This design was run with a modified .lib file in place of the original IHP SG13G2 PDK's. Gate delays, capacitances and power were changed (see the excerpt below), so these are not the results of the original IHP SG13G2. The PDK's .lef, .gds and wire RC files are unchanged.

`src/rtl/fifo_pkg.sv`:
```
// Shared types and width helpers for the single-clock FIFO (sync_fifo) and its storage array.
package fifo_pkg;

  // Width used when comparing the occupancy against integer thresholds.
  localparam int LEVEL_WIDE_W = 32;
  typedef logic [LEVEL_WIDE_W-1:0] level_wide_t;

  typedef struct packed {
    logic overflow;
    logic underflow;
  } err_flags_t;

  function automatic int ptr_width(input int depth);
    return $clog2(depth);
  endfunction

  // One extra bit so that a completely full FIFO (count == depth) is representable.
  function automatic int cnt_width(input int depth);
    return $clog2(depth) + 1;
  endfunction

endpackage

```
`src/rtl/fifo_ram.sv`:
```
// DEPTH x DATA_WIDTH register array: one synchronous write port, one asynchronous read port.
module fifo_ram
  import fifo_pkg::*;
#(
  parameter int DATA_WIDTH = 32,
  parameter int DEPTH      = 16,
  parameter int ADDR_W     = ptr_width(DEPTH)
) (
  input  logic                  clk,
  input  logic                  we,
  input  logic [ADDR_W-1:0]     waddr,
  input  logic [DATA_WIDTH-1:0] wdata,
  input  logic [ADDR_W-1:0]     raddr,
  output logic [DATA_WIDTH-1:0] rdata
);

  logic [DATA_WIDTH-1:0] mem_q [DEPTH];

  // Storage is deliberately not reset.
  always_ff @(posedge clk) begin
    if (we) begin
      mem_q[waddr] <= wdata;
    end
  end

  assign rdata = mem_q[raddr];

endmodule

```
`src/rtl/sync_fifo.sv`:
```
// Single-clock FIFO with level, almost flags, sticky errors and flush.
// Define SYNC_FIFO_FWFT_EN for a first-word-fall-through read port; default is a registered read.
module sync_fifo
  import fifo_pkg::*;
#(
  parameter int DATA_WIDTH = 32,
  parameter int DEPTH      = 16,
  parameter int AF_THRESH  = DEPTH - 2,
  parameter int AE_THRESH  = 2
) (
  input  logic                       clk,
  input  logic                       rst_n,
  input  logic                       flush,
  input  logic                       wr_en,
  input  logic [DATA_WIDTH-1:0]      wr_data,
  output logic                       wr_full,
  output logic                       almost_full,
  input  logic                       rd_en,
  output logic [DATA_WIDTH-1:0]      rd_data,
  output logic                       rd_empty,
  output logic                       almost_empty,
  output logic [$clog2(DEPTH+1)-1:0] level,
  output logic                       overflow,
  output logic                       underflow,
  input  logic                       clr_err
);

  localparam int ADDR_W = ptr_width(DEPTH);
  localparam int CNT_W  = cnt_width(DEPTH);

  if (DEPTH < 2 || (DEPTH & (DEPTH - 1)) != 0) begin : g_bad_depth
    $error("sync_fifo: DEPTH must be a power of two >= 2");
  end
  if (AF_THRESH < 1 || AF_THRESH > DEPTH) begin : g_bad_af
    $error("sync_fifo: AF_THRESH out of range 1..DEPTH");
  end
  if (AE_THRESH < 0 || AE_THRESH > DEPTH - 1) begin : g_bad_ae
    $error("sync_fifo: AE_THRESH out of range 0..DEPTH-1");
  end

  logic [ADDR_W-1:0]     wr_ptr_q, wr_ptr_d;
  logic [ADDR_W-1:0]     rd_ptr_q, rd_ptr_d;
  logic [CNT_W-1:0]      count_q, count_d;
  err_flags_t            err_q, err_d;
  logic                  full, empty;
  logic                  wr_acc, rd_acc;
  logic [DATA_WIDTH-1:0] ram_rdata;

  // Flags come only from registered count, so they reflect the pre-edge state.
  assign full   = (count_q == CNT_W'(DEPTH));
  assign empty  = (count_q == '0);
  assign wr_acc = wr_en & ~full & ~flush;
  assign rd_acc = rd_en & ~empty & ~flush;

  always_comb begin
    wr_ptr_d = wr_ptr_q;
    rd_ptr_d = rd_ptr_q;
    count_d  = count_q;
    if (flush) begin
      wr_ptr_d = '0;
      rd_ptr_d = '0;
      count_d  = '0;
    end else begin
      if (wr_acc) wr_ptr_d = wr_ptr_q + 1'b1;
      if (rd_acc) rd_ptr_d = rd_ptr_q + 1'b1;
      case ({wr_acc, rd_acc})
        2'b10:   count_d = count_q + 1'b1;
        2'b01:   count_d = count_q - 1'b1;
        default: count_d = count_q;
      endcase
    end
  end

  // A fresh error in the same cycle as clr_err keeps the flag set.
  always_comb begin
    err_d           = err_q;
    err_d.overflow  = (err_q.overflow  & ~clr_err) | (wr_en & full  & ~flush);
    err_d.underflow = (err_q.underflow & ~clr_err) | (rd_en & empty & ~flush);
  end

  always_ff @(posedge clk or negedge rst_n) begin
    if (!rst_n) begin
      wr_ptr_q <= '0;
      rd_ptr_q <= '0;
      count_q  <= '0;
      err_q    <= '0;
    end else begin
      wr_ptr_q <= wr_ptr_d;
      rd_ptr_q <= rd_ptr_d;
      count_q  <= count_d;
      err_q    <= err_d;
    end
  end

  fifo_ram #(
    .DATA_WIDTH(DATA_WIDTH),
    .DEPTH     (DEPTH),
    .ADDR_W    (ADDR_W)
  ) u_ram (
    .clk  (clk),
    .we   (wr_acc),
    .waddr(wr_ptr_q),
    .wdata(wr_data),
    .raddr(rd_ptr_q),
    .rdata(ram_rdata)
  );

`ifdef SYNC_FIFO_FWFT_EN
  // Head entry is visible directly; meaningless while empty.
  assign rd_data = ram_rdata;
`else
  logic [DATA_WIDTH-1:0] rd_data_q, rd_data_d;

  always_comb begin
    rd_data_d = rd_data_q;
    if (rd_acc) rd_data_d = ram_rdata;
  end

  always_ff @(posedge clk or negedge rst_n) begin
    if (!rst_n) rd_data_q <= '0;
    else        rd_data_q <= rd_data_d;
  end

  assign rd_data = rd_data_q;
`endif

  assign wr_full      = full;
  assign rd_empty     = empty;
  assign level        = count_q;
  assign almost_full  = (level_wide_t'(count_q) >= level_wide_t'(AF_THRESH));
  assign almost_empty = (level_wide_t'(count_q) <= level_wide_t'(AE_THRESH));
  assign overflow     = err_q.overflow;
  assign underflow    = err_q.underflow;

endmodule

```
`config.mk`:
```
export PLATFORM = ihp-sg13g2
export DESIGN_NAME = sync_fifo
export DESIGN_NICKNAME = d
export VERILOG_FILES = /design/src/rtl/fifo_pkg.sv /design/src/rtl/fifo_ram.sv /design/src/rtl/sync_fifo.sv
export SDC_FILE = /design/constraint.sdc
export NUM_CORES = 1
export LEC_CHECK = 0
export BUFFER_PORTS_ARGS = -buffer_cell sg13g2_buf_2
export CAP_MARGIN = 25
export CORE_MARGIN = 17
export CORE_UTILIZATION = 60
export CTS_CLUSTER_DIAMETER = 120
export DETAILED_ROUTE_END_ITERATION = 7
export LIB_FILES = /design/modified/sg13g2_stdcell_typ_1p20V_25C.lib
export PLACE_DENSITY = 0.89
export SYNTH_ARGS = -nofsm -noshare
export SYNTH_HDL_FRONTEND = slang
export SYNTH_SLANG_ARGS = --single-unit
```
`constraint.sdc`:
```
create_clock -name clk -period 2.4 [get_ports clk]
set_input_delay 0.72 -clock clk [delete_from_list [all_inputs] [get_ports clk]]
set_output_delay 0.72 -clock clk [all_outputs]
set_load 0.01 [all_outputs]
```
`ihp-sg13g2_excerpts/config.mk`:
```
# Excerpt of ihp-sg13g2/config.mk
# The design's config.mk overrides what is set with ?=.
export DONT_USE_CELLS += \
sg13g2_lgcp_1 \
sg13g2_sighold \
sg13g2_slgcp_1 \
sg13g2_dfrbp_2
export IO_PLACER_V ?= Metal2
export IO_PLACER_H ?= Metal3
export CORE_MARGIN ?= 17.5
export PLACE_DENSITY ?= 0.65
export MIN_ROUTING_LAYER    ?= Metal2
export MAX_ROUTING_LAYER    ?= Metal5
```
`ihp-sg13g2_excerpts/tech.lef`:
```
# Excerpt of ihp-sg13g2/lef/sg13g2_tech.lef
LAYER Metal2
  TYPE ROUTING ;
  DIRECTION VERTICAL ;
  PITCH 0.48 ;
  WIDTH 0.20 ;
END Metal2
LAYER Metal3
  TYPE ROUTING ;
  DIRECTION HORIZONTAL ;
  PITCH 0.42 ;
  WIDTH 0.20 ;
END Metal3
LAYER Metal4
  TYPE ROUTING ;
  DIRECTION VERTICAL ;
  PITCH 0.48 ;
  WIDTH 0.20 ;
END Metal4
LAYER Metal5
  TYPE ROUTING ;
  DIRECTION HORIZONTAL ;
  PITCH 0.42 ;
  WIDTH 0.20 ;
END Metal5
# Excerpt of ihp-sg13g2/lef/sg13g2_stdcell.lef
SITE CoreSite
  CLASS CORE ;
  SIZE 0.48 BY 3.78 ;
END CoreSite
```
`ihp-sg13g2_excerpts/setRC.tcl`:
```
# Excerpt of ihp-sg13g2/setRC.tcl
# Resistance in kohm and capacitance in pF, per um of wire. Final timing uses extracted values instead.
set_layer_rc -layer Metal2 -resistance 2.53519E-03 -capacitance 1.69121E-04
set_layer_rc -layer Metal3 -resistance 1.54329E-03 -capacitance 1.82832E-04
set_layer_rc -layer Metal4 -resistance 6.31424E-04 -capacitance 1.66454E-04
set_layer_rc -layer Metal5 -resistance 6.84051E-04 -capacitance 8.57431E-05
set_wire_rc -signal -resistance 2.07259E-03 -capacitance 1.73072E-04
set_wire_rc -clock -resistance 2.48603E-03 -capacitance 1.44812E-04
```
`ihp-sg13g2_excerpts/modified/cells.lib`:
```
/* modified .lib (not the original values) */
/* Excerpt of the modified library that the flow read. Cells: for some kinds of gate, the type with
   the most instances after synthesis (run 1). Some cells of the worst setup path after layout (run
   1) are included. Some of that path's arcs have their delay table, with only the index points near
   the path's slews and loads. Where several tables fit an arc's edges, the slowest sets its delay;
   tables that set no delay on this path are left out. Further tables are examples, with their first
   few index points only. Everything else is left out. */
/* /design/modified/sg13g2_stdcell_typ_1p20V_25C.lib (modified) */
library (sg13g2_stdcell_typ_1p20V_25C) {
  delay_model : table_lookup;
  capacitive_load_unit (1,pf);
  leakage_power_unit : "1pW";
  time_unit : "1ns";
  voltage_unit : "1V";
  nom_voltage : 1.2;
  power_lut_template (POWER_7x7ds1) {
    variable_1 : input_transition_time;
    variable_2 : total_output_net_capacitance;
  }
  lu_table_template (TIMING_DELAY_7x7ds1) {
    variable_1 : input_net_transition;
    variable_2 : total_output_net_capacitance;
  }
  power_lut_template (passive_POWER_7x1ds1) {
    variable_1 : input_transition_time;
  }
  cell (sg13g2_a21oi_2) {
    area : 14.5152;
    pin (Y) {
      direction : "output";
      function : "!((A1*A2)+B1)";
      timing () {
        related_pin : "A1";
        timing_sense : negative_unate;
        timing_type : combinational;
        cell_fall (TIMING_DELAY_7x7ds1) {
          index_1 ("0.0966, 0.174, 0.3294");
          index_2 ("0.001, 0.0468");
          values ( \
            "0.0949486, 0.261733", \
            "0.120191, 0.316609", \
            "0.154883, 0.403592" \
          );
        }
      }
    }
    pin (A1) {
      direction : "input";
      capacitance : 0.00621995;
      rise_capacitance : 0.00616118;
      fall_capacitance : 0.00627872;
    }
    pin (A2) {
      direction : "input";
      capacitance : 0.0065059;
      rise_capacitance : 0.00660336;
      fall_capacitance : 0.00640844;
    }
    pin (B1) {
      direction : "input";
      capacitance : 0.00603492;
      rise_capacitance : 0.00618637;
      fall_capacitance : 0.00588346;
    }
  }
  cell (sg13g2_a22oi_1) {
    area : 10.8486;
    cell_leakage_power : 99.9828;
    pin (Y) {
      direction : "output";
      function : "!((A1*A2)+(B1*B2))";
      internal_power () {
        related_pin : "B2";
        rise_power (POWER_7x7ds1) {
          index_1 ("0.0186, 0.0966");
          index_2 ("0.001, 0.0234, 0.039");
          values ( \
            "0.00273246, 0.00299048, 0.00297803", \
            "0.00245284, 0.00275172, 0.00281551" \
          );
        }
      }
    }
    pin (A1) {
      direction : "input";
      capacitance : 0.00332086;
      rise_capacitance : 0.00329621;
      fall_capacitance : 0.00334552;
    }
    pin (A2) {
      direction : "input";
      capacitance : 0.00331239;
      rise_capacitance : 0.00336735;
      fall_capacitance : 0.00325743;
    }
    pin (B1) {
      direction : "input";
      capacitance : 0.00325052;
      rise_capacitance : 0.0033973;
      fall_capacitance : 0.00310375;
    }
    pin (B2) {
      direction : "input";
      capacitance : 0.00322647;
      rise_capacitance : 0.00329431;
      fall_capacitance : 0.00315864;
    }
  }
  cell (sg13g2_and2_1) {
    area : 9.072;
    cell_leakage_power : 78.4377;
    pin (X) {
      direction : "output";
      function : "(A*B)";
      timing () {
        related_pin : "A";
        timing_sense : positive_unate;
        timing_type : combinational;
        cell_rise (TIMING_DELAY_7x7ds1) {
          index_1 ("0.0186, 0.0966");
          index_2 ("0.001, 0.0234");
          values ( \
            "0.0914905, 0.186413", \
            "0.135912, 0.232178" \
          );
        }
      }
    }
    pin (A) {
      direction : "input";
      capacitance : 0.00236458;
      rise_capacitance : 0.00236626;
      fall_capacitance : 0.00236289;
    }
    pin (B) {
      direction : "input";
      capacitance : 0.00235859;
      rise_capacitance : 0.00240823;
      fall_capacitance : 0.00230895;
    }
  }
  cell (sg13g2_buf_1) {
    area : 7.2576;
    cell_leakage_power : 59.5712;
    pin (X) {
      direction : "output";
      function : "A";
    }
    pin (A) {
      direction : "input";
      capacitance : 0.00190125;
      rise_capacitance : 0.00192589;
      fall_capacitance : 0.0018766;
    }
  }
  cell (sg13g2_buf_2) {
    area : 9.072;
    pin (X) {
      direction : "output";
      function : "A";
      timing () {
        related_pin : "A";
        timing_sense : positive_unate;
        timing_type : combinational;
        cell_rise (TIMING_DELAY_7x7ds1) {
          index_1 ("0.0966, 0.174, 0.3294");
          index_2 ("0.078, 0.1296");
          values ( \
            "0.316829, 0.426118", \
            "0.356004, 0.465429", \
            "0.414638, 0.523426" \
          );
        }
      }
    }
    pin (A) {
      direction : "input";
      capacitance : 0.00220018;
      rise_capacitance : 0.00223692;
      fall_capacitance : 0.00216344;
    }
  }
  cell (sg13g2_dfrbpq_1) {
    area : 48.9888;
    cell_leakage_power : 342.046;
    pin (Q) {
      direction : "output";
      function : "IQ";
    }
    pin (CLK) {
      direction : "input";
      capacitance : 0.00293586;
      rise_capacitance : 0.00314751;
      fall_capacitance : 0.00268893;
      internal_power () {
        rise_power (passive_POWER_7x1ds1) {
          index_1 ("0.0186, 0.0966");
          values ( \
            "0.00961072, 0.00927463" \
          );
        }
      }
    }
    pin (D) {
      direction : "input";
      capacitance : 0.0015048;
      rise_capacitance : 0.0014941;
      fall_capacitance : 0.0015155;
    }
    pin (RESET_B) {
      direction : "input";
      capacitance : 0.00539186;
      rise_capacitance : 0.00540239;
      fall_capacitance : 0.00538308;
    }
    ff (IQ,IQN) {
      clear : "RESET_B'";
      clocked_on : "CLK";
      next_state : "D";
    }
  }
  cell (sg13g2_dfrbpq_2) {
    area : 50.8032;
    pin (Q) {
      direction : "output";
      function : "IQ";
      timing () {
        related_pin : "CLK";
        timing_sense : non_unate;
        timing_type : rising_edge;
        cell_fall (TIMING_DELAY_7x7ds1) {
          index_1 ("0.0186, 0.0966");
          index_2 ("0.001, 0.0468, 0.078");
          values ( \
            "0.178472, 0.245211, 0.282724", \
            "0.218679, 0.285341, 0.322895" \
          );
        }
      }
    }
    pin (CLK) {
      direction : "input";
      capacitance : 0.0029458;
      rise_capacitance : 0.00315781;
      fall_capacitance : 0.00269845;
    }
    pin (D) {
      direction : "input";
      capacitance : 0.00150868;
      rise_capacitance : 0.00149813;
      fall_capacitance : 0.00151923;
    }
    pin (RESET_B) {
      direction : "input";
      capacitance : 0.00543856;
      rise_capacitance : 0.00544954;
      fall_capacitance : 0.00542942;
    }
    ff (IQ,IQN) {
      clear : "RESET_B'";
      clocked_on : "CLK";
      next_state : "D";
    }
  }
  cell (sg13g2_inv_1) {
    area : 5.4432;
    cell_leakage_power : 29.6115;
    pin (Y) {
      direction : "output";
      function : "!(A)";
      timing () {
        related_pin : "A";
        timing_sense : negative_unate;
        timing_type : combinational;
        cell_rise (TIMING_DELAY_7x7ds1) {
          index_1 ("0.0186, 0.0966");
          index_2 ("0.001, 0.0234, 0.039");
          values ( \
            "0.0285849, 0.118007, 0.17811", \
            "0.0553684, 0.177057, 0.239555" \
          );
        }
      }
    }
    pin (A) {
      direction : "input";
      capacitance : 0.00275275;
      rise_capacitance : 0.00280243;
      fall_capacitance : 0.00270308;
    }
  }
  cell (sg13g2_mux2_1) {
    area : 18.144;
    cell_leakage_power : 128.096;
    pin (X) {
      direction : "output";
      function : "(!S*A0)+(S*A1)";
      timing () {
        related_pin : "S";
        timing_sense : negative_unate;
        timing_type : combinational;
        when : "(A0 * !A1)";
        cell_fall (TIMING_DELAY_7x7ds1) {
          index_1 ("0.174, 0.3294");
          index_2 ("0.001, 0.0234, 0.039");
          values ( \
            "0.315024, 0.422419, 0.481748", \
            "0.364765, 0.472314, 0.531479" \
          );
        }
      }
      internal_power () {
        related_pin : "S";
        rise_power (POWER_7x7ds1) {
          index_1 ("0.0186, 0.0966, 0.174");
          index_2 ("0.001, 0.0234");
          values ( \
            "0.00689835, 0.0071876", \
            "0.00682893, 0.00710351", \
            "0.00680521, 0.00702599" \
          );
        }
      }
    }
    pin (A0) {
      direction : "input";
      capacitance : 0.00300299;
      rise_capacitance : 0.00304885;
      fall_capacitance : 0.00295713;
    }
    pin (A1) {
      direction : "input";
      capacitance : 0.00311538;
      rise_capacitance : 0.00316105;
      fall_capacitance : 0.00306971;
    }
    pin (S) {
      direction : "input";
      capacitance : 0.00545433;
      rise_capacitance : 0.00550432;
      fall_capacitance : 0.00540435;
    }
  }
  cell (sg13g2_nand3_1) {
    area : 9.072;
    cell_leakage_power : 43.5924;
    pin (Y) {
      direction : "output";
      function : "!(A*B*C)";
      timing () {
        related_pin : "A";
        timing_sense : negative_unate;
        timing_type : combinational;
        cell_rise (TIMING_DELAY_7x7ds1) {
          index_1 ("0.0186, 0.0966");
          index_2 ("0.001, 0.0234");
          values ( \
            "0.0299738, 0.104583", \
            "0.0576742, 0.154871" \
          );
        }
      }
    }
    pin (A) {
      direction : "input";
      capacitance : 0.00282217;
      rise_capacitance : 0.00285743;
      fall_capacitance : 0.00278692;
    }
    pin (B) {
      direction : "input";
      capacitance : 0.0029493;
      rise_capacitance : 0.00305261;
      fall_capacitance : 0.00284599;
    }
    pin (C) {
      direction : "input";
      capacitance : 0.00291959;
      rise_capacitance : 0.00303825;
      fall_capacitance : 0.00280093;
    }
  }
  cell (sg13g2_nor2_1) {
    area : 7.2576;
    cell_leakage_power : 63.0219;
    pin (Y) {
      direction : "output";
      function : "!(A+B)";
    }
    pin (A) {
      direction : "input";
      capacitance : 0.00243254;
      rise_capacitance : 0.00240974;
      fall_capacitance : 0.00245534;
    }
    pin (B) {
      direction : "input";
      capacitance : 0.00233525;
      rise_capacitance : 0.00239422;
      fall_capacitance : 0.00227627;
    }
  }
  cell (sg13g2_nor4_2) {
    area : 21.7728;
    pin (Y) {
      direction : "output";
      function : "!(A+B+C+D)";
      timing () {
        related_pin : "B";
        timing_sense : negative_unate;
        timing_type : combinational;
        cell_rise (TIMING_DELAY_7x7ds1) {
          index_1 ("0.0186, 0.0966");
          index_2 ("0.001, 0.0468");
          values ( \
            "0.154283, 0.552753", \
            "0.191069, 0.591467" \
          );
        }
      }
    }
    pin (A) {
      direction : "input";
      capacitance : 0.0046071;
      rise_capacitance : 0.00455388;
      fall_capacitance : 0.00466032;
    }
    pin (B) {
      direction : "input";
      capacitance : 0.00457373;
      rise_capacitance : 0.00455985;
      fall_capacitance : 0.0045876;
    }
    pin (C) {
      direction : "input";
      capacitance : 0.00453765;
      rise_capacitance : 0.00456012;
      fall_capacitance : 0.00451518;
    }
    pin (D) {
      direction : "input";
      capacitance : 0.00442718;
      rise_capacitance : 0.00457494;
      fall_capacitance : 0.00427941;
    }
  }
  cell (sg13g2_o21ai_1) {
    area : 9.072;
    cell_leakage_power : 65.8528;
    pin (Y) {
      direction : "output";
      function : "!((A1+A2)*B1)";
      timing () {
        related_pin : "A1";
        timing_sense : negative_unate;
        timing_type : combinational;
        cell_rise (TIMING_DELAY_7x7ds1) {
          index_1 ("0.0186, 0.0966, 0.174");
          index_2 ("0.001, 0.0234");
          values ( \
            "0.122988, 0.411474", \
            "0.175441, 0.471099", \
            "0.209547, 0.522128" \
          );
        }
      }
    }
    pin (A1) {
      direction : "input";
      capacitance : 0.0032704;
      rise_capacitance : 0.00336025;
      fall_capacitance : 0.00318055;
    }
    pin (A2) {
      direction : "input";
      capacitance : 0.00324038;
      rise_capacitance : 0.00342171;
      fall_capacitance : 0.00305905;
    }
    pin (B1) {
      direction : "input";
      capacitance : 0.00311334;
      rise_capacitance : 0.00320063;
      fall_capacitance : 0.00302605;
    }
  }
  cell (sg13g2_or4_1) {
    area : 14.5152;
    cell_leakage_power : 62.0545;
    pin (X) {
      direction : "output";
      function : "(A+B+C+D)";
      timing () {
        related_pin : "A";
        timing_sense : positive_unate;
        timing_type : combinational;
        cell_rise (TIMING_DELAY_7x7ds1) {
          index_1 ("0.0186, 0.0966, 0.174");
          index_2 ("0.001, 0.0234");
          values ( \
            "0.0817355, 0.166001", \
            "0.133862, 0.217943", \
            "0.169883, 0.255458" \
          );
        }
      }
    }
    pin (A) {
      direction : "input";
      capacitance : 0.00245846;
      rise_capacitance : 0.00247097;
      fall_capacitance : 0.00244595;
    }
    pin (B) {
      direction : "input";
      capacitance : 0.00237229;
      rise_capacitance : 0.00240564;
      fall_capacitance : 0.00233896;
    }
    pin (C) {
      direction : "input";
      capacitance : 0.00234117;
      rise_capacitance : 0.0023896;
      fall_capacitance : 0.00229275;
    }
    pin (D) {
      direction : "input";
      capacitance : 0.00226318;
      rise_capacitance : 0.00236224;
      fall_capacitance : 0.00216411;
    }
  }
  cell (sg13g2_tiehi) {
    area : 7.2576;
    cell_leakage_power : 39.4849;
    pin (L_HI) {
      direction : "output";
      function : "1";
    }
  }
  cell (sg13g2_xnor2_1) {
    area : 14.5152;
    cell_leakage_power : 146.075;
    pin (Y) {
      direction : "output";
      function : "!(A^B)";
      timing () {
        related_pin : "A";
        timing_sense : non_unate;
        timing_type : combinational;
        cell_rise (TIMING_DELAY_7x7ds1) {
          index_1 ("0.0186, 0.0966");
          index_2 ("0.001, 0.0234");
          values ( \
            "0.0620116, 0.212513", \
            "0.0934091, 0.249185" \
          );
        }
      }
    }
    pin (A) {
      direction : "input";
      capacitance : 0.0047223;
      rise_capacitance : 0.00475018;
      fall_capacitance : 0.00469442;
    }
    pin (B) {
      direction : "input";
      capacitance : 0.00427418;
      rise_capacitance : 0.00429207;
      fall_capacitance : 0.00425629;
    }
  }
}
```
(results with the modified .lib)
=== Word level (Yosys, flattened, before mapping) ===
Memory sizes are Yosys's and may differ from the RTL's. A register that Yosys moved wholly into a read port is not among the register bits.
Cells that the tools add are included.

* Flip-flop bits (word level): 15
* Bits in latches: 0
* Bits in writable memories: 512
* Bits in read-only memories: 0
* Output and inout port bits: 43
* Logic and storage cells: 44
* Memories kept: 1

{| class="wikitable"
|+ Memory list
! memory !! depth !! width !! rd ports !! clocked after Yosys merged registers in !! write ports !! line !! RTL
|-
| u_ram.mem_q || 16 || 32 || 1 || 1 || 1 || fifo_ram.sv:17 || <nowiki>logic [DATA_WIDTH-1:0] mem_q [DEPTH];</nowiki>
|}

* $add $sub $neg: 4
* $mul: 0
* Divide/modulo/power cells: 0
* $lt $le $gt $ge: 2
* Eq/ne operators: 3
* Shift operators: 0
* Multiplexer cells: 8
* Bitwise gates (word level): 16
* Reduce and logical (&&, ||, !) cells: 5

{| class="wikitable"
|+ Operators with widths
! kind !! count
|-
| $mux W4 || 4
|-
| $and A1 B1 Y1 || 10
|-
| $pmux W5 S2 || 1
|-
| $add A4 B1 Y4 const B || 2
|-
| $add A5 B1 Y5 const B || 1
|-
| $eq A5 B5 Y1 const B || 1
|-
| $ge A5 B4 Y1 const B || 1
|-
| $le A5 B2 Y1 const B || 1
|-
| $logic_not A5 Y1 || 1
|-
| $mux W5 || 1
|-
| $sub A5 B1 Y5 const B || 1
|-
| $not A1 Y1 || 4
|-
| $reduce_bool A2 Y1 || 2
|-
| $reduce_bool A3 Y1 || 1
|-
| $eq A2 B1 Y1 const B || 1
|-
| $eq A2 B2 Y1 const B || 1
|-
| $mux W1 || 2
|-
| $or A1 B1 Y1 || 2
|-
| $logic_not A1 Y1 || 1
|}

=== Depth between registers and ports, before layout ===
Gate-level depths: netlist (run 1).

* Depth in word-level cells: 7
* Depth in mapped cells: 9
* Mapped depth without buffers: 4

=== Cells and area by module ===
A second synthesis (run 1) with hierarchy kept.

* Cell total of the unflattened synthesis: 1631
* Area, all modules: 48032.0 sq um

{| class="wikitable"
|+ By module, submodules not included
! module !! instances !! cells an instance !! area each (sq um) !! seq. area each (sq um)
|-
| fifo_ram || 1 || 1460 || 44063.9 || 25082.3
|-
| sync_fifo || 1 || 171 || 3968.1 || 2302.5
|}

=== Least setup slack after synthesis (run 1) ===
Ideal clock, no wire load.

* Kind: input -> register
* From: input flush
* To: memory u_ram.mem_q[1][0]
* Library setup time: 141 ps
* Data arrival time: 2057 ps
* Data required time: 2259 ps
* Path slack: 203 ps
* Cell stages on the path: 8
* Path buffers: 5
* Cell sequence: buf_1 -> buf_4 -> or3_1 -> buf_4 -> nor4_2 -> buf_8 -> buf_16 -> mux2_1

* Longest elaborated chain between the ends: 4

{| class="wikitable"
|+ Ends and longest elaborated chain
! element !! line !! RTL
|-
| start, declared || sync_fifo.sv:13 || <nowiki>input logic flush,</nowiki>
|-
| $not A1 Y1 || sync_fifo.sv:52 || <nowiki>assign wr_acc = wr_en & ~full & ~flush;</nowiki>
|-
| $and A1 B1 Y1 || sync_fifo.sv:52 ||
|-
| $mux W1 || fifo_ram.sv:21 || <nowiki>if (we) begin</nowiki>
|-
| $mux W1 (implied by the code) || fifo_ram.sv:22 || <nowiki>mem_q[waddr] <= wdata;</nowiki>
|-
| end, declared || fifo_ram.sv:17 ||
|}

No other way between the ends.

=== Final worst setup path (run 1) ===
* From: register count_q[0] (netlist: level[0])
* To: memory u_ram.mem_q[7][13]

* Longest elaborated chain between the ends: 6

{| class="wikitable"
|+ Ends and longest elaborated chain
! element !! line !! RTL
|-
| start, declared || sync_fifo.sv:43 || <nowiki>logic [CNT_W-1:0] count_q, count_d;</nowiki>
|-
| start signal, assigned || sync_fifo.sv:90 || <nowiki>count_q <= count_d;</nowiki>
|-
| $eq A5 B5 Y1 || sync_fifo.sv:50 || <nowiki>assign full = (count_q == CNT_W'(DEPTH));</nowiki>
|-
| $not A1 Y1 || sync_fifo.sv:52 ||
|-
| $and A1 B1 Y1 (2 in a row) || sync_fifo.sv:52 ||
|-
| $mux W1 || fifo_ram.sv:21 ||
|-
| $mux W1 (implied by the code) || fifo_ram.sv:22 ||
|}

No other way between the ends.

=== The excerpt's cells in the synthesized netlist (run 1) ===
{| class="wikitable"
|+ Cells by type
! library cell !! count !! total area (sq um)
|-
| dfrbpq_1 || 559 || 27384.7
|-
| mux2_1 || 516 || 9362.3
|-
| buf_1 || 88 || 638.7
|-
| a22oi_1 || 64 || 694.3
|-
| buf_2 || 32 || 290.3
|-
| nor2_1 || 16 || 116.1
|-
| o21ai_1 || 12 || 108.9
|-
| nand3_1 || 11 || 99.8
|-
| inv_1 || 9 || 49.0
|-
| nor4_2 || 2 || 43.5
|-
| a21oi_2 || 2 || 29.0
|-
| or4_1 || 2 || 29.0
|-
| xnor2_1 || 2 || 29.0
|-
| and2_1 || 2 || 18.1
|-
| tiehi || 1 || 7.3
|-
| types not in the excerpt (20) || 335 || 8469.6
|-
| all cells || 1653 || 47369.8
|}

=== Worst setup path after layout (run 1), arc by arc ===
Extracted parasitics: loads include the wires, and delays are computed at the effective capacitance, not at the whole load.

* Kind: register -> register
* Clock arrival at the launching flip-flop: 0.4925 ns

{| class="wikitable"
|+ Arc by arc
! library cell !! timing arc !! transitions !! wire delay to the input (ns) !! slew at the input (ns) !! fanout !! load capacitance (pF) !! arc delay (ns)
|-
| dfrbpq_2 || CLK to Q || rise to fall || 0.0000 || 0.0393 || 5 || 0.0188 || 0.2149
|-
| nor4_2 || B to Y || fall to rise || 0.0003 || 0.0444 || 3 || 0.0175 || 0.3100
|-
| a21oi_2 || A1 to Y || rise to fall || 0.0004 || 0.2916 || 8 || 0.0451 || 0.3726
|-
| buf_1 || A to X || fall to fall || 0.0013 || 0.2986 || 1 || 0.0152 || 0.2522
|-
| nand3_1 || A to Y || fall to rise || 0.0004 || 0.0936 || 3 || 0.0199 || 0.1377
|-
| buf_1 || A to X || rise to rise || 0.0005 || 0.1411 || 2 || 0.0141 || 0.2036
|-
| buf_2 || A to X || rise to rise || 0.0002 || 0.1030 || 8 || 0.0934 || 0.3502
|-
| mux2_1 || S to X || rise to fall || 0.0036 || 0.2974 || 1 || 0.0078 || 0.3874
|}

* Data arrival time: 2.7278 ns
* Data required time: 2.7559 ns
* Path slack: 0.0280 ns

(results with the modified .lib)
==> results of run 1 <==
-- flip-flops by register name, summed over array words and instances (netlist names) --
| name | cells |
|---|---|
| u_ram.mem_q | 512 |
| rd_ptr_q | 4 |
| overflow | 1 |
| level | 5 |
| wr_ptr_q | 4 |
| rd_data | 32 |
| underflow | 1 |
-- cell usage after synthesis, types with 2 or more instances --
| cell | instances | area [um2] |
|---|---|---|
| nand2b_1 | 5 | 45.4 |
| o21ai_1 | 12 | 109 |
| mux2_1 | 516 | 9360 |
| nor4_1 | 3 | 32.7 |
| buf_4 | 26 | 377 |
| nand3_1 | 11 | 99.8 |
| buf_1 | 88 | 639 |
| a221oi_1 | 3 | 43.5 |
| or4_1 | 2 | 29.0 |
| or3_1 | 2 | 25.4 |
| buf_2 | 32 | 290 |
| mux4_1 | 128 | 4880 |
| a21oi_2 | 2 | 29.0 |
| nand2_1 | 11 | 79.8 |
| buf_16 | 23 | 1040 |
| xnor2_1 | 2 | 29.0 |
| a21o_1 | 33 | 419 |
| nor3_1 | 4 | 36.3 |
| and2_1 | 2 | 18.1 |
| a22oi_1 | 64 | 694 |
| nor2_1 | 16 | 116 |
| nand4_1 | 5 | 54.4 |
| inv_1 | 9 | 49.0 |
| nor3_2 | 6 | 98.0 |
| nand3b_1 | 2 | 25.4 |
| buf_8 | 37 | 873 |
| a21oi_1 | 38 | 345 |
| nor2b_1 | 5 | 45.4 |
| dfrbpq_1 | 559 | 27400 |
| nor4_2 | 2 | 43.5 |
-- area by class of cell --
type                    count  share of cell area, %
clock buffers              98                   7.88
inverters                  10                  0.110
multi-input cells         877                   29.8
flip-flops and latches    559                   48.9
tie cells                 512                   6.63
repair buffers            425                   6.67
-- timing repair --
item | CTS | global route
pin swaps | 0 | 6
hold buffers | 0 | 0
resized for setup | 15 | 56
gates cloned | 0 | 0
setup buffers | 1 | 13
setup endpoints to repair | 45 | 410
-- metal layers --
metal / global-route usage (%) / wire length [um] / vias to the layer above
Metal1: - / - / 7829
Metal5: 0 / 21 / -
Metal3: 17.7 / 38200 / 560
Metal4: 0.390 / 3830 / 2
Metal2: 30.1 / 49900 / 7789
-- cells by family after synthesis --
family | Yosys count | synth area share, %
simple gates | 78 | 1.63
xor+xnor | 3 | 0.0919
flops | 559 | 57.8
other cells | 1 | 0.0153
mux | 644 | 30.1
buf+inv | 216 | 6.93
compound gates | 152 | 3.46
-- critical path: cells and delay by family (launching register included) --
kind	cells	cell delay (ps)
AND/OR/NAND/NOR	2	450
buffers and inverters	3	800
flip-flops	1	210
multiplexers	1	390
AO/OA/AOI/OAI	1	370
-- through the flow --
stage | total power, mW | instance area, um2
finish | 21.3 | 56000
global route | 21.8 | 56000
CTS | 21.2 | 55700
detailed placement | 14.6 | 51200
global placement | 14.5 | 51200
floorplan | 13.9 | 51100
-- power groups by stage --
stage	Sequential, mW	Clock (mW)	Combinational, mW
4_1_cts	12.4	6.60	2.17
5_1_grt	12.5	6.91	2.44
3_3_place_gp	12.5	0	2.04
6_report	12.4	6.61	2.26
3_5_place_dp	12.5	0	2.10
2_1_floorplan	12.4	0	1.49
-- worst min path at each step --
stage | startpoint | endpoint | slack [ps] | cells past startpoint
2_1_floorplan | underflow | underflow | 350 | 2
3_3_place_gp | underflow | underflow | 350 | 2
3_5_place_dp | underflow | underflow | 370 | 2
4_1_cts | underflow | underflow | 380 | 2
5_1_grt | rd_data[19] | rd_data[19] | 390 | 1
6_report | underflow | underflow | 380 | 2
-- cells in the final DEF, fill, tap and decap left out, drive strengths merged, types with 2 or more instances in the layout --
| cell | n |
|---|---|
| dfrbpq | 559 |
| buf | 523 |
| mux2 | 516 |
| tiehi | 512 |
| mux4 | 128 |
| a22oi | 64 |
| a21oi | 40 |
| a21o | 33 |
| nor2 | 16 |
| o21ai | 12 |
| nand3 | 11 |
| nand2 | 11 |
| inv | 10 |
| nor3 | 10 |
| nand2b | 5 |
| nand4 | 5 |
| nor2b | 5 |
| nor4 | 5 |
| a221oi | 3 |
| or4 | 2 |
| or3 | 2 |
| nand3b | 2 |
| xnor2 | 2 |
| and2 | 2 |
==> metrics.csv, run 1 <==
stage,metric,value,unit
run_status,status,"finished, violations left",
run_status,failing checks,fanout limit,
timing,final hold vios,0,
worst_setup_path,"Data arrival, critical path",2730,ps
timing,relative slew slack,80.3,%
die,die span in x,315,um
synth,Yosys cell types,35,
synth,"Primary FF master, synth",dfrbpq_1,
timing,"Setup violations, final",0,
clock_tree,clock latency on the worst-skew pair,500,ps
power_and_ir_drop,Leak,1180,nW
worst_hold_path,hold crit path type,reg -> reg,
die,Row Count,73,
die,die area,0.0992,mm2
synth,synthesized area per cell,28.7,um2
clock_tree,CTS Buf Count,87,
worst_setup_path,CP startpoint kind,flip-flop,
power_and_ir_drop,Cell Int Power,16.9,mW
clock_tree,CTS Root Cell,buf_16,
power_and_ir_drop,Comb power frac,10.6,%
timing,PnR worst setup slack,28.0,ps
global_route,largest net degree at the start of global routing,17,
clock_tree,htree depth,4,
drt,DRT Pass-1 Iters,5,
cells_and_area,Final Net Count,2510,
placement,placed cell count,2369,
synth,post-synthesis instance area,0.0474,mm2
timing,pins over their fanout limit,1,
synth,sequential area share after synthesis,57.8,%
placement,placer congestion estimate,0.472,
clock_tree,clock sinks,559,
timing,RSZ-0062 raised after global routing,true,
global_route,initial antenna violation count,0,
worst_setup_path,maximum net fanout on the critical path,8,
die,Die H,315,um
worst_setup_path,"reg-to-reg slack, setup",30,ps
timing,crit path time final,2370,ps
timing,Slew @ Worst Pin,495,ps
global_route,vias in the first global route,16894,
clock_tree,TritonCTS clock tree,done,
power_and_ir_drop,switching fraction of total power,20.6,%
die,Ports,81,
placement,IO Port Bufs,80,
cells_and_area,Final Core Density,72.5,%
power_and_ir_drop,Switch Pwr,4.39,mW
cells_and_area,footprint of the multi-input gates,0.0167,mm2
power_and_ir_drop,power per cell area,379,mW/mm2
global_route,first-pass GRT wire length,135000,um
timing,FMAX,422,MHz
worst_setup_path,crit-path cells,"nor4_2, a21oi_2, buf_1, nand3_1, buf_1, buf_2, mux2_1",
synth,Yosys warnings,1,
drt,DR WL/cell,37.0,um
clock_tree,"Reg clk slew, reported paths",40,ps
timing,Sum Neg Setup Slack,0,ps
global_route,All-Layer GR Usage,11.7,%
clock_tree,worst-case clock buffer depth,3,
timing,Final Skew,10.5,ps
worst_setup_path,Worst Setup SP,level[0],
power_and_ir_drop,peak supply drop,8.55,mV
worst_setup_path,worst r2r dst,u_ram.mem_q[7][13],
die,core footprint,0.0774,mm2
worst_setup_path,RR Startpoint,level[0],
drt,Routed Wire Length,91900,um
cells_and_area,"Cell Count, Final, Fillers Out",2481,
cells_and_area,fillers,2730,
placement,DP Wirelength,63700,um
worst_setup_path,Crit path required time,2760,ps
synth,Synth Register Bits,559,
global_route,global route overflow,0,
cells_and_area,FF/Latch Area,0.0274,mm2
cells_and_area,n_diodes,0,
timing,worst hold-check slack,378,ps
drt,routed via count,16180,
cells_and_area,area grow syn2layout,18.3,%
drt,Final ANT Viol Nets,0,
drt,via/cell ratio,6.52,
worst_setup_path,CP endpoint kind,flip-flop,
worst_setup_path,Worst path most repeated cell,buf_1,
worst_setup_path,CP endpoint,u_ram.mem_q[7][13],
worst_setup_path,critical path type,reg -> reg,
die,Initial Utilization,61.2,%
drt,initial DRC count,1150,
worst_setup_path,r2r worst-path depth,7,
power_and_ir_drop,Clock power frac,31.1,%
timing,Final period util,98.8,%
synth,synthesized instance count,1653,
die,TAP cells,0,
cells_and_area,layout cell share with drive strength beyond 1,14.1,%
worst_setup_path,Crit-path slowest cell,mux2_1,
flow_run,Max-Cap Viols,0,
worst_setup_path,Worst path max stage delay,390,ps
drt,# DRC,0,
power_and_ir_drop,Seq pwr share,58.3,%
placement,dpl ws,-363,ps
timing,max-slew violation count,0,
Power figures use the tool's default switching activity.
==> run 2: changes to the inputs <==
--- a/config.mk
+++ b/config.mk
@@ -12,7 +12,7 @@
 export CTS_CLUSTER_DIAMETER = 120
 export DETAILED_ROUTE_END_ITERATION = 7
 export LIB_FILES = /design/modified/sg13g2_stdcell_typ_1p20V_25C.lib
-export PLACE_DENSITY = 0.89
+export PLACE_DENSITY_LB_ADDON = 0.15
 export SYNTH_ARGS = -nofsm -noshare
 export SYNTH_HDL_FRONTEND = slang
 export SYNTH_SLANG_ARGS = --single-unit
==> constraint.sdc (replaced) <==
create_clock -name clk -period 2.9 [get_ports clk]
set_input_delay 0.87 -clock clk [delete_from_list [all_inputs] [get_ports clk]]
set_output_delay 0.87 -clock clk [all_outputs]
set_load 0.01 [all_outputs]
(results with the modified .lib)
==> run 2 against run 1 <==
Compared with the run above:
- the run still ends with fanout limit unresolved
- first-iteration DRC count fell by 43%
- non-clock buffer count is 55 lower
- die area unchanged
- routed wire length shrank 10%
- sequential share of layout area rose by 0.67 points
- sequential power fell by 18%
- total power shrank 18%
- fmax down 12%
- worst hold slack got worse by 15 ps
- count of clock-buffer cells in the layout is the same
- utilization shrank 1.0 points
==> metrics.csv, run 2 (synthesis results as in run 1) <==
stage,metric,value,unit,change
run_status,status,"finished, violations left",,
run_status,failing checks,fanout limit,,
cells_and_area,layout cell share with drive strength beyond 1,11.5,%,-2.6 points
flow_run,Max-Cap Viols,0,,unchanged
worst_hold_path,hold path startpoint,underflow,,
worst_setup_path,worst r2r dst,u_ram.mem_q[1][30],,
timing,Final period util,93.1,%,-5.8 points
cells_and_area,Final Net Count,2455,,-2.2%
worst_setup_path,CP endpoint kind,flip-flop,,
clock_tree,htree depth,4,,unchanged
worst_setup_path,RR Startpoint,level[0],,
drt,Routed Wire Length,82500,um,-10%
timing,pins over their fanout limit,1,,unchanged
worst_hold_path,hold depth,2,,unchanged
worst_hold_path,hold crit path type,reg -> reg,,
die,die span in x,315,um,unchanged
drt,via/cell ratio,6.10,,-6.5%
worst_setup_path,"reg-to-reg slack, setup",200,ps,+170 ps
timing,"Setup violations, final",0,,unchanged
timing,FMAX,370,MHz,-12%
cells_and_area,most frequent cells in the layout,"dfrbpq_1, mux2_1, tiehi",,
drt,Final ANT Viol Nets,0,,unchanged
timing,RSZ-0062 raised after global routing,false,,
clock_tree,worst-case clock buffer depth,3,,unchanged
placement,IO Port Bufs,80,,unchanged
timing,relative slew slack,74.2,%,-6.1 points
cells_and_area,n_diodes,0,,unchanged
power_and_ir_drop,Leak,1160,nW,-1.3%
global_route,first-pass GRT wire length,125000,um,-7.1%
worst_setup_path,critical path type,reg -> reg,,
worst_setup_path,"Data arrival, critical path",3060,ps,+330 ps
drt,initial DRC count,653,,-43%
placement,placer congestion estimate,0.463,,-1.8%
power_and_ir_drop,peak supply drop,3.51,mV,-59%
timing,max-slew violation count,0,,unchanged
worst_setup_path,Worst Setup SP,level[0],,
cells_and_area,area grow syn2layout,16.7,%,
drt,routed via count,14790,,-8.6%
cells_and_area,max reg flops,512,,unchanged
clock_tree,TritonCTS clock tree,done,,
drt,Metal4 WL,787,um,-79%
die,Initial Utilization,61.2,%,unchanged
die,TAP cells,0,,unchanged
worst_hold_path,Hold EP,underflow,,
drt,DR WL/cell,34.0,um,-8.2%
power_and_ir_drop,power per cell area,316,mW/mm2,-17%
worst_setup_path,CP startpoint kind,flip-flop,,
clock_tree,CTS Buf Count,87,,unchanged
die,Ports,81,,unchanged
placement,DP Wirelength,60900,um,-4.5%
timing,Final Skew,9.82,ps,-0.694 ps
clock_tree,CTS Root Cell,buf_16,,
clock_tree,clock latency on the worst-skew pair,500,ps,about the same
cells_and_area,"commonest non-fill, non-tap cell in the layout",dfrbpq_1,,
die,Die H,315,um,unchanged
worst_setup_path,Crit path required time,3260,ps,+500 ps
worst_setup_path,maximum net fanout on the critical path,8,,unchanged
clock_tree,Setup Buffers After CTS,0,,-1
timing,crit path time final,2700,ps,+327 ps
global_route,initial antenna violation count,0,,unchanged
clock_tree,clock sinks,559,,unchanged
global_route,largest net degree at the start of global routing,17,,unchanged
clock_tree,"Reg clk slew, reported paths",40,ps,about the same
die,die area,0.0992,mm2,unchanged
placement,dpl ws,-77.2,ps,+285 ps
cells_and_area,Largest Register,u_ram.mem_q,,
die,Row Count,73,,unchanged
global_route,vias in the first global route,16346,,-3.2%
timing,PnR worst setup slack,201,ps,+173 ps
drt,DRT Pass-1 Iters,5,,unchanged
drt,Metal2 WL,43200,um,-13%
drt,WL Metal3,38500,um,+0.88%
timing,worst hold-check slack,363,ps,-14.8 ps
worst_setup_path,r2r worst-path depth,8,,+1
die,core footprint,0.0774,mm2,unchanged
global_route,All-Layer GR Usage,10.9,%,-0.87 points
timing,final hold vios,0,,unchanged
drt,# DRC,0,,unchanged
global_route,global route overflow,0,,unchanged
timing,Slew @ Worst Pin,648,ps,+153 ps
run 2: cell types whose count changed in the layout (fill, tap and decap cells not counted), moves of 5 or more:
cell	change
buf_1	+5
buf_2	-30
dfrbpq_1	+5
buf_8	-8
dfrbpq_2	-5
buf_4	-22
run 2: area by class of cell:
| cell class | count | area, um2 |
|---|---|---|
| sequential | 559 | 27400 |
| fill | 3090 | 22100 |
| multi-input combinational | 877 | 16700 |
| clock buffer | 98 | 4410 |
| tie | 512 | 3720 |
| timing repair buffer | 370 | 2990 |
| inverter | 10 | 59.9 |
run 2: worst max path at each step:
stage | to | slack, ps
6_report | u_ram.mem_q[1][30] | 200
5_1_grt | rd_empty | 2
4_1_cts | rd_empty | 110
3_5_place_dp | u_ram.mem_q[4][26] | -80
3_3_place_gp | u_ram.mem_q[4][26] | -70
2_1_floorplan | u_ram.mem_q[1][0] | 550
run 2: timing repair:
action,4_1_cts,5_1_grt
hold buffers,0,0
gates resized for setup,0,1
endpoints found under the setup margin,0,1
run 2: report_power, final:
group | switching [mW] | internal, mW | total (mW)
Sequential | 0.294 | 9.94 | 10.2
Combinational | 0.960 | 0.799 | 1.76
Clock | 2.25 | 3.20 | 5.45
run 2: critical path, stage by stage (launching register included):
cell and delay (ps):
dfrbpq_1 250, or4_1 370, o21ai_1 430, buf_2 360, buf_1 210, nor4_2 80, buf_2 270, buf_2 290
mux2_1 300
run 2: metal layers:
| layer | GRT usage, % | up-vias | share of wire [%] |
|---|---|---|---|
| Metal5 | 0 | - | 0.0048 |
| Metal4 | 0.00857 | 2 | 0.95 |
| Metal3 | 18.4 | 174 | 47 |
| Metal2 | 25.6 | 6885 | 52 |
| Metal1 | - | 7729 | - |
run 2: metrics by stage:
stage / util (%) / instances / TNS, ps / power [mW] / instance area, um2
detailed placement: 65.7 / 2328 / -1540 / 12.1 / 50900
global placement: 65.7 / 2328 / -503 / 12.0 / 50900
floorplan: - / 2164 / 0 / 11.5 / 51100
global route: 71.4 / 2426 / 0 / 18.0 / 55300
finish: 71.4 / 2426 / 0 / 17.4 / 55300
CTS: 71.4 / 2426 / 0 / 17.5 / 55300
